File: src/rtl/rv32im_dmem_bridge.sv
// Bridges the core's single-cycle data-RAM port onto a req/gnt/rvalid bus,
// stalling the core until each access completes, errors, or times out.
module rv32im_dmem_bridge #(
   parameter int ADDR_W  = 32,
   parameter int DATA_W  = 32,
   parameter int TIMEOUT = 255
) (
   input  logic                  clk_i,
   input  logic                  rst_n_i,
   input  logic                  core_en_i,
   input  logic [ADDR_W-1:0]     core_addr_i,
   input  logic [DATA_W-1:0]     core_wdata_i,
   input  logic [DATA_W/8-1:0]   core_wmask_i,
   output logic [DATA_W-1:0]     core_rdata_o,
   output logic                  core_stall_o,
   output logic                  err_o,
   output logic                  bus_req_o,
   output logic                  bus_we_o,
   output logic [ADDR_W-1:0]     bus_addr_o,
   output logic [DATA_W-1:0]     bus_wdata_o,
   output logic [DATA_W/8-1:0]   bus_wmask_o,
   input  logic                  bus_gnt_i,
   input  logic                  bus_rvalid_i,
   input  logic [DATA_W-1:0]     bus_rdata_i,
   input  logic                  bus_err_i
);

   localparam int MASK_W = DATA_W / 8;

   typedef enum logic [1:0] {IDLE, REQ, WAIT, DONE} state_t;

   state_t              state, state_next;
   logic [ADDR_W-1:0]   addr_q;
   logic [DATA_W-1:0]   wdata_q;
   logic [MASK_W-1:0]   wmask_q;
   logic                we_q;
   logic [7:0]          count_q;
   logic [DATA_W-1:0]   rdata_q;
   logic                err_q;

   logic timeout_hit;
   logic complete_write;
   logic resp_read;
   logic timeout_abort;

   // The final REQ/WAIT cycle is the one whose increment would make the count reach TIMEOUT.
   assign timeout_hit    = (TIMEOUT != 0) && (count_q == 8'(TIMEOUT - 1));
   assign complete_write = (state == REQ) && bus_gnt_i && we_q;
   assign resp_read      = ((state == REQ) && bus_gnt_i && !we_q && bus_rvalid_i) ||
                           ((state == WAIT) && bus_rvalid_i);
   assign timeout_abort  = timeout_hit &&
                           (((state == REQ) && !bus_gnt_i) || ((state == WAIT) && !bus_rvalid_i));

   always_ff @(posedge clk_i or negedge rst_n_i) begin
      if (!rst_n_i) state <= IDLE;
      else          state <= state_next;
   end

   always_comb begin
      state_next = state;
      case (state)
         IDLE: if (core_en_i) state_next = REQ;
         REQ: begin
            if (bus_gnt_i) begin
               if (we_q || bus_rvalid_i) state_next = DONE;
               else                      state_next = WAIT;
            end else if (timeout_hit) begin
               state_next = DONE;
            end
         end
         WAIT: if (bus_rvalid_i || timeout_hit) state_next = DONE;
         DONE: state_next = IDLE;
         default: state_next = IDLE;
      endcase
   end

   always_comb begin
      core_stall_o = ((state == IDLE) && core_en_i) || (state == REQ) || (state == WAIT);
      bus_req_o    = (state == REQ);
      bus_we_o     = we_q;
      bus_addr_o   = addr_q;
      bus_wdata_o  = wdata_q;
      bus_wmask_o  = wmask_q;
      core_rdata_o = rdata_q;
      err_o        = err_q;
   end

   // Request fields only change when a new access is accepted in IDLE.
   always_ff @(posedge clk_i or negedge rst_n_i) begin
      if (!rst_n_i) begin
         addr_q  <= '0;
         wdata_q <= '0;
         wmask_q <= '0;
         we_q    <= 1'b0;
      end else if ((state == IDLE) && core_en_i) begin
         addr_q  <= core_addr_i;
         wdata_q <= core_wdata_i;
         wmask_q <= core_wmask_i;
         we_q    <= |core_wmask_i;
      end
   end

   always_ff @(posedge clk_i or negedge rst_n_i) begin
      if (!rst_n_i) begin
         count_q <= '0;
         rdata_q <= '0;
         err_q   <= 1'b0;
      end else begin
         if ((state == REQ) || (state == WAIT)) count_q <= count_q + 8'd1;
         else                                   count_q <= '0;

         if (complete_write || timeout_abort) rdata_q <= '0;
         else if (resp_read)                  rdata_q <= bus_err_i ? '0 : bus_rdata_i;

         err_q <= ((complete_write || resp_read) && bus_err_i) || timeout_abort;
      end
   end

endmodule

File: config.mk
export PLATFORM = ihp-sg13g2
export DESIGN_NAME = rv32im_dmem_bridge
export DESIGN_NICKNAME = d
export VERILOG_FILES = /design/src/rtl/rv32im_dmem_bridge.sv
export SDC_FILE = /design/constraint.sdc
export NUM_CORES = 1
export LEC_CHECK = 0
export BUFFER_PORTS_ARGS = -buffer_cell sg13g2_buf_2
export CORE_ASPECT_RATIO = 1.4
export CORE_UTILIZATION = 35
export CTS_CLUSTER_DIAMETER = 30
export DETAILED_ROUTE_END_ITERATION = 10
export PLACE_DENSITY = 0.6
export SLEW_MARGIN = 5
export SYNTH_ARGS = -nofsm -noshare
export SYNTH_HDL_FRONTEND = slang
export SYNTH_SLANG_ARGS = --single-unit
File: constraint.sdc
create_clock -name clk_i -period 1.75 [get_ports clk_i]
set_input_delay 0.35 -clock clk_i [delete_from_list [all_inputs] [get_ports clk_i]]
set_output_delay 0.35 -clock clk_i [all_outputs]
set_load 0.05 [all_outputs]
Word-level counts from Yosys, hierarchy flattened --
Cells that the tools add are included.
Word-level totals: word-level logic and storage cells 53, output and inout bits 104, flip-flop bits (word level) 112, bits of input ports 106
Cells by class: eq/ne operators 7, multiplexer cells 10, add/sub/neg operators 1, reductions and logical operators 27
Operator list (number):
- $mux 32 | 3
- $logic_and 1x1->1 | 10
- $logic_or 1x1->1 | 10
- $add 8x1->8 const B | 1
- $eq 8x8->1 const B | 1
- $mux 2 | 4
- $mux 8 | 1
- $pmux 2 s4 | 1
- $eq 2x2->1 const B | 2
- $reduce_or 4->1 | 1
- $logic_not 1->1 | 3
- $ne 3x1->1 const B | 1
- $reduce_and 3->1 | 1
- $eq 2x1->1 const B | 1
- $logic_not 2->1 | 1
- $ne 2x1->1 const B | 1
- $ne 2x2->1 const B | 1
- $reduce_bool 2->1 | 1
- $mux 1 | 1

Longest topological paths before layout --
Gate-level depths: netlist of the first run.
depth in word-level cells 8, gate-level depth with buffers 8, depth with buffers taken out 4

Worst setup path after synthesis of the first run --
Ideal clock, no wire load.
path kind input port to flip-flop, start point input bus_gnt_i, end point register rdata_q[11] (netlist: core_rdata_o[11]), data required time 1.633 ns, cell stages on the path 7, setup time 0.117 ns, path buffers 3, setup slack 0.574 ns, data arrival time 1.059 ns, cells stage by stage buf_2 nor2b_1 a21o_1 and2_1 buf_2 buf_8 a21o_1
Between the ends: longest elaborated chain between the ends 6, elaborated cells between the ends (all ways) 12, those cells by class 1 x mux; 11 x reduce/logical
Ends and longest elaborated chain:
- start, declared | line 22 | input logic bus_gnt_i,
- $logic_not 1->1 | line 52 | (((state == REQ) && !bus_gnt_i) || ((state == WAIT) && !bus_rvalid_i));
- $logic_and 1x1->1 | line 52
- $logic_or 1x1->1 | line 52
- $logic_and 1x1->1 | line 51 | assign timeout_abort = timeout_hit &&
- $logic_or 1x1->1 | line 112 | if (complete_write || timeout_abort) rdata_q <= '0;
- $mux 32 or $reduce_bool 2->1 (tied branches)
- end signal, assigned | line 113 | else if (resp_read) rdata_q <= bus_err_i ? '0 : bus_rdata_i;
- end, declared | line 38 | logic [DATA_W-1:0] rdata_q;
Several ways; a longest one is shown, not always the timed one. A chain may end at the register's enable or synchronous reset.

Worst setup path in the final report of the first run --
start point register state[1], end point output core_stall_o
Between the ends: longest elaborated chain between the ends 4, elaborated cells between the ends (all ways) 6, those cells by class 2 x eq/ne; 4 x reduce/logical
Ends and longest elaborated chain:
- start, declared | line 32 | state_t state, state_next;
- start signal, assigned | line 56 | else state <= state_next;
- $logic_not 2->1 | line 78 | core_stall_o = ((state == IDLE) && core_en_i) || (state == REQ) || (state == WAIT);
- $logic_and 1x1->1 | line 78
- $logic_or 1x1->1 | line 78
- $logic_or 1x1->1 (*) | line 78
- end, declared | line 15 | output logic core_stall_o,
Every way passes the cells marked *; elsewhere a longest branch is shown, timed or not.

==> results of run 1 <==
[power by group through the flow]
stage	clock (mW)	combinational [mW]	sequential [mW]
floorplan	0	1.26	7.05
global placement	0	4.16	5.42
detailed placement	0	4.20	5.41
CTS	2.12	4.20	5.39
global route	2.21	4.38	5.47
finish	2.08	4.16	5.37
[final cells by class]
cell class	count	area [um^2]
Timing Repair Buffer	269	2380
Multi-Input combinational cell	222	2830
Clock buffer	17	749
Sequential cell	112	5490
Inverter	4	21.8
Fill cell	1379	12600
[worst min-delay path: cells and delay by family]
kind	cells	cell delay, ns
buffers and inverters	1	0.06
AND/OR/NAND/NOR	1	0.03
AO/OA/AOI/OAI	1	0.05
[path summary, 6_finish.rpt]
kind,to,startpoint,cells past startpoint
setup / recovery,core_stall_o,state[1]$_DFFE_PN0P_,5
hold / removal,core_rdata_o[0]$_DFFE_PN0P_,bus_rdata_i[0],3
setup reg to reg,core_rdata_o[4]$_DFFE_PN0P_,count_q[2]$_DFF_PN0_,6
hold reg to reg,bus_wdata_o[24]$_DFFE_PN0P_,bus_wdata_o[24]$_DFFE_PN0P_,1
max in group asynchronous,bus_wdata_o[19]$_DFFE_PN0P_,rst_n_i,4
min in group asynchronous,bus_addr_o[29]$_DFFE_PN0P_,rst_n_i,1
[synth_stat cells]
library cell	instances	area, um^2
xor2_1	3	43.5
inv_1	4	21.8
and2_1	1	9.07
and3_1	1	12.7
nand2b_1	1	9.07
buf_2	11	99.8
nor4_1	1	10.9
nor3_2	1	16.3
a22oi_1	1	10.8
a21o_1	24	305
nand4_1	2	21.8
buf_4	4	58.1
nor3_1	3	27.2
o21ai_1	14	127
nand3_1	12	109
a21oi_1	13	118
dfrbpq_1	112	5490
buf_1	10	72.6
nand2_1	28	203
or2_1	1	9.07
buf_8	5	118
nor2b_1	4	36.3
a221oi_1	22	319
mux2_1	69	1250
nor2b_2	1	12.7
nor2_1	15	109
xnor2_1	4	58.1
nand3b_1	1	12.7
[metal layers]
layer	share of wire (%)	vias to the layer above
Metal2	53	1682
Metal4	0.83	3
Metal3	46	41
Metal5	0.030	-
Metal1	-	1922
[registers in the layout (all words and copies together) (netlist names)]
name and flops:
core_rdata_o 32, bus_we_o 1, bus_addr_o 32, count_q 8
bus_wdata_o 32, state 2, bus_wmask_o 4, err_o 1
[cell families after synthesis]
kind of cell / share of synthesized area (%)
buffers and inverters: 4.26
XOR/XNOR: 1.17
flip-flops: 63.1
AO/OA/AOI/OAI: 10.1
multiplexers: 14.4
AND/OR/NAND/NOR: 6.89
==> metrics.md, run 1 <==
| Metric | Value |
|---|---|
| Worst Setup Slack, final | around 0.37 ns |
| Worst reg2reg setup slack | just under 0.4 ns |
| Die footprint | about 0.037 mm^2 |
| Initial Utilization | 36.1% |
| Largest net degree at the start of global routing | 17 |
| WL Metal2 | approximately 11 mm |
| Tcrit/Tclk final | 79.1% |
| Grt total ovfl | 0 |
| Cell row count | 48 |
| Clock tree sinks | about 110 |
| Bufs and invs on worst path | 2 |
| Crit-path leading delay family | buffers and inverters |
| Pre-CTS setup slack | roughly 0.24 ns |
| Area after DPL | ~0.011 mm^2 |
| Synthesized flop and latch total | between 100 and 150 |
| Reg power frac | between 40% and 50% |
| Unrepaired setup endpoints after global routing | false |
| Number of distinct library cells after synthesis | 28 |
| N_diodes | 0 |
| FMAX | roughly 720 MHz |
| IO Count | 210 |
| Initial antenna violation count | 0 |
| Final hold slack | ~0.23 ns |
| Pwr dens | between 1000 and 1500 mW/mm^2 |
| Final Net Count | about 730 |
| Slew Viols, Final | 0 |
| Seq/Total Area, Yosys | between 60% and 70% |
| Net count after synthesis | roughly 470 |
| Pins over their fanout limit | 1 |
| Net Sw Frac | about a third |
| Post-CTS Setup Bufs | 0 |
| Setup TNS | 0 ns |
| Metal2 global-route usage | between 10% and 20% |
| Slew headroom | between 80% and 90% |
| Util after Layout | between 40% and 50% |
| TritonRoute pass-1 iters | 4 |
| Hold WC Path Type | in2reg |
| Routed wl Metal4 | 164 um |
| Crit path cell chain | buf_1 > or2_1 > nor2_1 > a21oi_1 > buf_2 |
| Commonest non-fill, non-tap cells in the layout | buf_2 (215), dfrbpq_1 (112), mux2_1 (69) |
| Area of the core | about 0.024 mm^2 |
| Mapped cell area | about 0.0087 mm^2 |
| Worst Path Required | about 1.4 ns |
| CTS H-tree lvls | 4 |
| Worst skew pair latency | about 0.30 ns |
| Arrival time of the worst setup path | approximately 1 ns |
| CP endpoint kind | output pin |
| Worst path max stage delay | between 0.15 and 0.2 ns |
| VDD IR max | roughly 0.0082 V |
| GR Util Metal3 | 11.4% |
| Share of layout cells above drive strength 1 | between 30% and 40% |
| Comb power frac | between 30% and 40% |
| Drc violations | 0 |
| Routed Antenna Nets | 0 |
| CTS Hold Bufs | 0 |
| Vias in the first global route | between 4000 and 5000 |
| Yosys warns | 1 |
| Design area | roughly 0.011 mm^2 |
| Dpl cells | a little over 600 |
| Metal3 wire len | about 9.1 mm |
| Tap Count | 0 |
| Status | finished, violations left |
| Post-Synthesis Cells | between 300 and 400 |
| # port buffers | about 210 |
| Failing checks | fanout limit |
| Final Skew | 0.0138 ns |
| DP Wirelength | ~16 mm |
| Tmin final | approximately 1.4 ns |
| Layer with the highest usage | Metal2 |
| Total number of vias | around 3600 |
| Chip Height | roughly 220 um |
| Final hold vios | 0 |
| Leakage | between 800 and 900 nW |
| Clock Power Share | about 18% |
| Iteration-0 DRC Markers | around 150 |
| CTS clk-pin slew, worst paths | ~0.030 ns |
| First-pass GRT wire length | 29.5 mm |
| Total length of routed wires | a little under 20 mm |
| GPL Wtd Cong | around 0.59 |
| Syn-to-layout area delta | 31.9% |
| Critical setup path kind | reg2out |
| Post-CTS Resized | 0 |
| Endpoints failing setup | 0 |
| Die X | around 170 um |
| Final total power | about 12 mW |
| Vias per cell | ~5.8 |
| Metal4 usage | 0% |
| TritonCTS clock tree | built |
| Inserted Clock Buffers | 17 |
| Critical-path cell with the highest stage delay | dfrbpq_1 |
| Avg Synthesized Cell Area | 23.6 um^2 |
| Startpoint type of the worst setup path | flop |
| Root Buffer Master | buf_8 |
| Most common cell after layout, fill and taps aside | buf_2 |
| Fin cells | between 600 and 700 |
| P_int | approximately 8 mW |
| Critical Path Fanout Max | 7 |
| Clock Tree Buf Depth | 2 |
| DR WL/cell | roughly 32 um |
| Global-route total usage across every layer | between 7 and 8% |
| Worst-margin pin slew | around 0.3 ns |
| Psw | ~3.8 mW |
| Max Cap Viol | 0 |
(Power assumes the default switching activity.)
==> inputs of run 2 (changes only) <==
- PLACE_DENSITY: 0.6 -> 0.62
- clock period: 1.75 -> 1.2 ns (I/O delays scaled with it)
==> run 2 against run 1 <==
The flow still finishes with violations (fanout limit). Highest routed layer is now Metal4. Largest cell class unchanged. Sequential share of layout area is 2.2 points lower. Via count is 2.4% higher. Final cell count is 4.0% higher. Clock power is 45% higher. Largest power group unchanged. Critical path depth is 2 higher. Wire length is 4.0% higher. Worst setup slack worse by 0.33 ns. Die area stayed put.
==> metrics.md, run 2 (same netlist as run 1, synthesis figures left out) <==
| Metric | Value |
|---|---|
| TritonRoute pass-1 iters | 4 (unchanged) |
| Tcrit/Tclk final | 97.1% |
| Hold path start | bus_rdata_i[4] (was bus_rdata_i[0]) |
| Reg2Reg Depth | 7 (was 6) |
| Setup TNS | 0 ns (unchanged) |
| CTS H-tree lvls | 4 (unchanged) |
| Most common cell after layout, fill and taps aside | buf_2 (unchanged) |
| Final Net Count | 757 (was 732) |
| Root Buffer Master | buf_8 (unchanged) |
| Worst Setup Slack, final | 0.0348 ns (was 0.366 ns) |
| CP endpoint kind | flop (was output pin) |
| WL Metal2 | 10.5 mm (was 10.6 mm) |
| Global-route total usage across every layer | 7.32% (was 7.15%) |
| First-pass GRT wire length | 29.9 mm (was 29.5 mm) |
| Final hold vios | 0 (unchanged) |
| Unrepaired setup endpoints after global routing | true (was false) |
| Util after Layout | 50.1% (was 47.7%) |
| Clock Tree Buf Depth | 2 (unchanged) |
| DR WL/cell | 31.8 um (about the same) |
| Largest net degree at the start of global routing | 17 (unchanged) |
| Critical-path cell with the highest stage delay | dfrbpq_1 (unchanged) |
| Worst path max stage delay | 0.22 ns (was 0.18 ns) |
| Metal2 global-route usage | 17.4% (was 17.9%) |
| Chip Height | 221 um (unchanged) |
| Initial Utilization | 36.1% (unchanged) |
| Clock tree sinks | 112 (unchanged) |
| Slew headroom | 87.4% (was 87.8%) |
| Total length of routed wires | 20.6 mm (was 19.8 mm) |
| Design area | 0.0120 mm^2 (was 0.0115 mm^2) |
| Pwr dens | 1460 mW/mm^2 (was 1010 mW/mm^2) |
| Hold endpoint | core_rdata_o[4]$_DFFE_PN0P_ (was core_rdata_o[0]$_DFFE_PN0P_) |
| Die X | 168 um (unchanged) |
| Metal4 usage | 0% (unchanged) |
| Hold WC Path Type | in2reg (unchanged) |
| Vias per cell | 5.76 (was 5.85) |
| Vias in the first global route | 4031 (was 4045) |
| Final Skew | 0.00476 ns (was 0.0138 ns) |
| Routed wl Metal4 | 180 um (was 164 um) |
| Failing checks | fanout limit (unchanged) |
| Tmin final | approximately 1.2 ns |
| Iteration-0 DRC Markers | 156 (was 146) |
| Crit path cell chain | nand3_1 > nor3_2 > buf_1 > buf_1 > buf_1 > a221oi_1 > a21o_1 (was buf_1 > or2_1 > nor2_1 > a21oi_1 > buf_2) |
| Layer with the highest usage | Metal2 (unchanged) |
| CP most frequent cell | buf_1 |
| Startpoint type of the worst setup path | flop (unchanged) |
| Routed Antenna Nets | 0 (unchanged) |
| Cell row count | 48 (unchanged) |
| Worst skew pair latency | 0.29 ns (was 0.30 ns) |
| WHS Path Cells | 3 (unchanged) |
| Endpoints failing setup | 0 (unchanged) |
| Area of the core | 0.0240 mm^2 (unchanged) |
| Syn-to-layout area delta | 38.5% (was 31.9%) |
| Arrival time of the worst setup path | 1.34 ns (was 1.03 ns) |
| GR Util Metal3 | 12.4% (was 11.4%) |
| Pins over their fanout limit | 1 (unchanged) |
| Critical Path Fanout Max | 4 (was 7) |
| Tap Count | 0 (unchanged) |
| Worst r2r src | count_q[2]$_DFF_PN0_ (unchanged) |
| Grt total ovfl | 0 (unchanged) |
| Leakage | 853 nW (was 866 nW) |
| TritonCTS clock tree | built (unchanged) |
| Worst Path Required | 1.38 ns (was 1.40 ns) |
| Commonest non-fill, non-tap cells in the layout | buf_2 (224), dfrbpq_1 (108), mux2_1 (69) (was buf_2 (215), dfrbpq_1 (112), mux2_1 (69)) |
| Area after DPL | 0.0111 mm^2 (was 0.0107 mm^2) |
| Share of layout cells above drive strength 1 | 42.5% (was 37.8%) |
| Total number of vias | 3735 (was 3648) |
| Drc violations | 0 (unchanged) |
| Worst-margin pin slew | 0.316 ns (was 0.306 ns) |
| Inserted Clock Buffers | 17 (unchanged) |
| FMAX | about 860 MHz |
| # port buffers | 209 (unchanged) |
| Worst reg2reg setup slack | 0.03 ns (was 0.39 ns) |
| Critical setup path kind | reg2reg (was reg2out) |
| Initial antenna violation count | 0 (unchanged) |
| Status | finished, violations left (unchanged) |
| DP Wirelength | 16.9 mm (was 16.3 mm) |
| Reg2Reg Capture Point | core_rdata_o[27]$_DFFE_PN0P_ (was core_rdata_o[4]$_DFFE_PN0P_) |
| Die footprint | 0.0372 mm^2 (unchanged) |
| VDD IR max | 0.0146 V (was 0.00822 V) |
| N_diodes | 0 (unchanged) |
| Metal3 wire len | 9.98 mm (was 9.08 mm) |
| GPL Wtd Cong | 0.605 (was 0.593) |
| Pre-CTS setup slack | -0.0485 ns (was 0.245 ns) |
| IO Count | 210 (unchanged) |
| Max Cap Viol | 0 (unchanged) |
| CTS clk-pin slew, worst paths | 0.03 ns (about the same) |
| Slew Viols, Final | 0 (unchanged) |
[run 2: cell types whose count changed in the layout (fill, tap and decap cells not counted), sizes merged]
cell and delta:
buf +25
[run 2: layout make-up]
cell class | count | area [um^2]
inverter | 4 | 21.8
fill | 1303 | 12000
clock buffer | 17 | 749
timing repair buffer | 294 | 2920
multi-input combinational | 222 | 2850
sequential | 112 | 5490
[run 2: timing repair]
item                                    in CTS  in global routing
endpoints found under the setup margin       3                 48
cloned                                       0                  0
pin swaps                                    2                  5
setup buffers                                2                 10
resized for setup                            8                 10
hold buffers                                 0                  0
[run 2: worst max-delay path: cells and delay by family, from the launching register on]
family,cells,cell delay (ns)
compound gates,2,0.22
flops,1,0.22
simple gates,2,0.32
buf+inv,3,0.30
[run 2: worst max-delay path by stage]
stage | cells past startpoint | from | slack (ns) | end
after CTS | 5 | state[1]$_DFFE_PN0P_ | -0.0004 | core_stall_o
after floorplan | 7 | state[0]$_DFFE_PN0P_ | 0.07 | core_rdata_o[10]$_DFFE_PN0P_
after global placement | 7 | core_en_i | -0.02 | bus_addr_o[0]$_DFFE_PN0P_
after global routing | 7 | count_q[7]$_DFF_PN0_ | -0.03 | core_rdata_o[27]$_DFFE_PN0P_
final | 7 | count_q[2]$_DFF_PN0_ | 0.03 | core_rdata_o[27]$_DFFE_PN0P_
after detailed placement | 7 | core_en_i | -0.05 | bus_addr_o[0]$_DFFE_PN0P_
[run 2: where the power goes]
part           internal (mW)  switching [mW]  total [mW]
Combinational           2.52            4.09        6.62
Clock                   1.99            1.02        3.02
Sequential              7.28           0.598        7.88
Total                   11.8            5.71        17.5
[run 2: metrics by stage]
step / total power [mW] / hold slack, ns / std cells
final: 17.5 / 0.119 / 649
after global routing: 18.2 / 0.105 / 649
after CTS: 17.6 / 0.109 / 639
after detailed placement: 14.4 / 0.296 / 620
after global placement: 14.4 / 0.296 / 620
after floorplan: 12.1 / 0.299 / 368
[run 2: metal layers]
metal   share of wire [%]  vias to the layer above
Metal5                  0                        -
Metal4               0.87                        0
Metal2                 51                     1728
Metal1                  -                     1970
Metal3                 48                       37
==> inputs of run 3 (changes only) <==
- BUFFER_PORTS_ARGS: -buffer_cell sg13g2_buf_2 -> default
- CTS_BUF_LIST: default -> sg13g2_buf_16
- DONT_BUFFER_PORTS: default -> 1
- PLACE_DENSITY: 0.62 -> default
- PLACE_DENSITY_LB_ADDON: default -> 0.3
==> run 3 against run 2 <==
The run still ends with fanout limit unresolved. Clock skew up 0.0015 ns. Power fell by 8.1%. First-iteration DRC count shrank 47%. Fmax is 4.0% higher. Via count down 23%. Worst setup slack better by 0.045 ns. Final area shrank 19%. Non-clock buffer count fell by 237. Global-route usage decreased by 0.73 points. Clock-buffer cell count unchanged. Register-to-register slack better by 0.04 ns. Critical endpoint is now core_rdata_o[24]$_DFFE_PN0P_. Largest power group unchanged. Highest routed layer unchanged.
==> metrics.md, run 3 (same netlist as run 1, synthesis figures left out) <==
| Metric | Value |
|---|---|
| Status | finished, violations left (unchanged) |
| Failing checks | fanout limit (unchanged) |
| Iteration-0 DRC Markers | 82 (was 156) |
| Die X | 168 um (unchanged) |
| # port buffers | 0 (was 209) |
| Worst path max stage delay | 0.22 ns (about the same) |
| Total number of vias | 2888 (was 3735) |
| Worst skew pair latency | 0.21 ns (was 0.29 ns) |
| Critical-path cell with the highest stage delay | dfrbpq_1 (unchanged) |
| TritonCTS clock tree | built (unchanged) |
| Tap Count | 0 (unchanged) |
| CTS clk-pin slew, worst paths | 0.03 ns (about the same) |
| Global-route total usage across every layer | 6.59% (was 7.32%) |
| CTS H-tree lvls | 4 (unchanged) |
| Syn-to-layout area delta | 11.8% (was 38.5%) |
| CP endpoint kind | flop (unchanged) |
| Pwr dens | 1660 mW/mm^2 (was 1460 mW/mm^2) |
| Startpoint type of the worst setup path | flop (unchanged) |
| Crit path cell chain | nand4_1 > nor3_2 > buf_4 > buf_1 > a221oi_1 > a21o_1 (was nand3_1 > nor3_2 > buf_1 > buf_1 > buf_1 > a221oi_1 > a21o_1) |
| Most common cell after layout, fill and taps aside | dfrbpq_1 (was buf_2) |
| Chip Height | 221 um (unchanged) |
| VDD IR max | 0.0136 V (was 0.0146 V) |
| Die footprint | 0.0372 mm^2 (unchanged) |
| Initial Utilization | 36.1% (unchanged) |
| Dpl cells | 390 (was 620) |
| Fin cells | 412 (was 649) |
| Total length of routed wires | 18.2 mm (was 20.6 mm) |
| Clock tree sinks | 112 (unchanged) |
| Endpoints failing setup | 0 (unchanged) |
| Slew headroom | 88.7% (was 87.4%) |
| Cell row count | 48 (unchanged) |
| Max Cap Viol | 0 (unchanged) |
| Tmin final | 1.12 ns (was 1.17 ns) |
| Arrival time of the worst setup path | 1.22 ns (was 1.34 ns) |
| DR WL/cell | 44.2 um (was 31.8 um) |
| Routed Antenna Nets | 0 (unchanged) |
| Worst-margin pin slew | 0.283 ns (was 0.316 ns) |
| Commonest non-fill, non-tap cells in the layout | dfrbpq_1 (112), mux2_1 (68), buf_1 (29) (was buf_2 (224), dfrbpq_1 (108), mux2_1 (69)) |
| Drc violations | 0 (unchanged) |
| Area of the core | 0.0240 mm^2 (unchanged) |
| Final Net Count | 520 (was 757) |
| Grt total ovfl | 0 (unchanged) |
| First-pass GRT wire length | 26.3 mm (was 29.9 mm) |
| Clock Tree Buf Depth | 2 (unchanged) |
| Vias in the first global route | 3149 (was 4031) |
| Vias per cell | 7.01 (was 5.76) |
| N_diodes | 0 (unchanged) |
| Tcrit/Tclk final | 93.4% (was 97.1%) |
| Util after Layout | 40.4% (was 50.1%) |
| Worst Path Required | 1.30 ns (was 1.38 ns) |
| Largest net degree at the start of global routing | 113 (was 17) |
| Leakage | 960 nW (was 853 nW) |
| Critical Path Fanout Max | 8 (was 4) |
| Final Skew | 0.00625 ns (was 0.00476 ns) |
| GPL Wtd Cong | 0.608 (was 0.605) |
| Initial antenna violation count | 0 (unchanged) |
| Slew Viols, Final | 0 (unchanged) |
| Root Buffer Master | buf_16 (was buf_8) |
| Pins over their fanout limit | 1 (unchanged) |
| CTS Hold Bufs | 0 (unchanged) |
| Final hold vios | 0 (unchanged) |
| FMAX | 892 MHz (was 858 MHz) |
| Routed wl Metal4 | 84 um (was 180 um) |
| Critical setup path kind | reg2reg (unchanged) |
| IO Count | 210 (unchanged) |
| WL Metal2 | 9.01 mm (was 10.5 mm) |
| Unrepaired setup endpoints after global routing | true (unchanged) |
| Share of layout cells above drive strength 1 | 12.9% (was 42.5%) |
| Hold WC Path Type | in2async (was in2reg) |
| Inserted Clock Buffers | 17 (unchanged) |
| DP Wirelength | 14.4 mm (was 16.9 mm) |
| TritonRoute pass-1 iters | 4 (unchanged) |
| Metal3 wire len | 9.09 mm (was 9.98 mm) |
run 3: cell count changes in the layout (fill, tap and decap cells not counted), moves of 4 or more:
cell      change
dfrbpq_2      -4
buf_8        -13
dfrbpq_1      +4
buf_1        -16
buf_2       -207
run 3: layout make-up:
class	count	area, um^2
multi-input combinational	222	2860
sequential	112	5490
clock buffer	17	771
timing repair buffer	57	579
inverter	4	21.8
fill	1420	14300
run 3: per-layer routing:
layer | track usage (%) | share of wire (%)
Metal2 | 15.2 | 50
Metal3 | 11.5 | 50
Metal4 | 0 | 0.46
Metal5 | 0 | 0
run 3: path summary, 6_finish.rpt:
kind | slack (ns) | from | cells past startpoint | end
setup / recovery | 0.08 | count_q[5]$_DFF_PN0_ | 6 | core_rdata_o[24]$_DFFE_PN0P_
setup reg to reg | 0.08 | count_q[5]$_DFF_PN0_ | 6 | core_rdata_o[24]$_DFFE_PN0P_
hold reg to reg | 0.32 | count_q[7]$_DFF_PN0_ | 2 | count_q[7]$_DFF_PN0_
min in group clk_i | 0.13 | bus_rdata_i[6] | 2 | core_rdata_o[6]$_DFFE_PN0P_
hold / removal | 0.13 | rst_n_i | 0 | bus_addr_o[1]$_DFFE_PN0P_
max in group asynchronous | 1.00 | rst_n_i | 0 | bus_addr_o[29]$_DFFE_PN0P_
run 3: worst max-delay path, delay by kind of cell, from the launching register on:
kind | cells | cell delay [ns]
flops | 1 | 0.22
compound gates | 2 | 0.24
buf+inv | 2 | 0.28
simple gates | 2 | 0.26
run 3: stage by stage:
step | setup slack (ns) | setup TNS (ns) | hold WS [ns] | instance area [um^2] | power [mW]
after detailed placement | -0.0613 | -0.441 | 0.313 | 8840 | 13.0
final | 0.0793 | 0 | 0.132 | 9720 | 16.1
after floorplan | 0.0713 | 0 | 0.299 | 8690 | 12.1
after CTS | 0.0238 | 0 | 0.101 | 9610 | 16.1
after global routing | -0.00494 | -0.00494 | 0.108 | 9720 | 16.7
after global placement | 0.0467 | 0 | 0.319 | 8830 | 12.9
run 3: repair_timing:
action / CTS / global route
resized for setup: 1 / 16
endpoints found under the setup margin: 8 / 60
setup buffers: 0 / 5
cloned: 0 / 0
run 3: report_power, final:
part,switching (mW),internal [mW]
combinational,1.04,1.40
sequential,3.29,7.30
clock,1.02,2.04
total,5.35,10.7
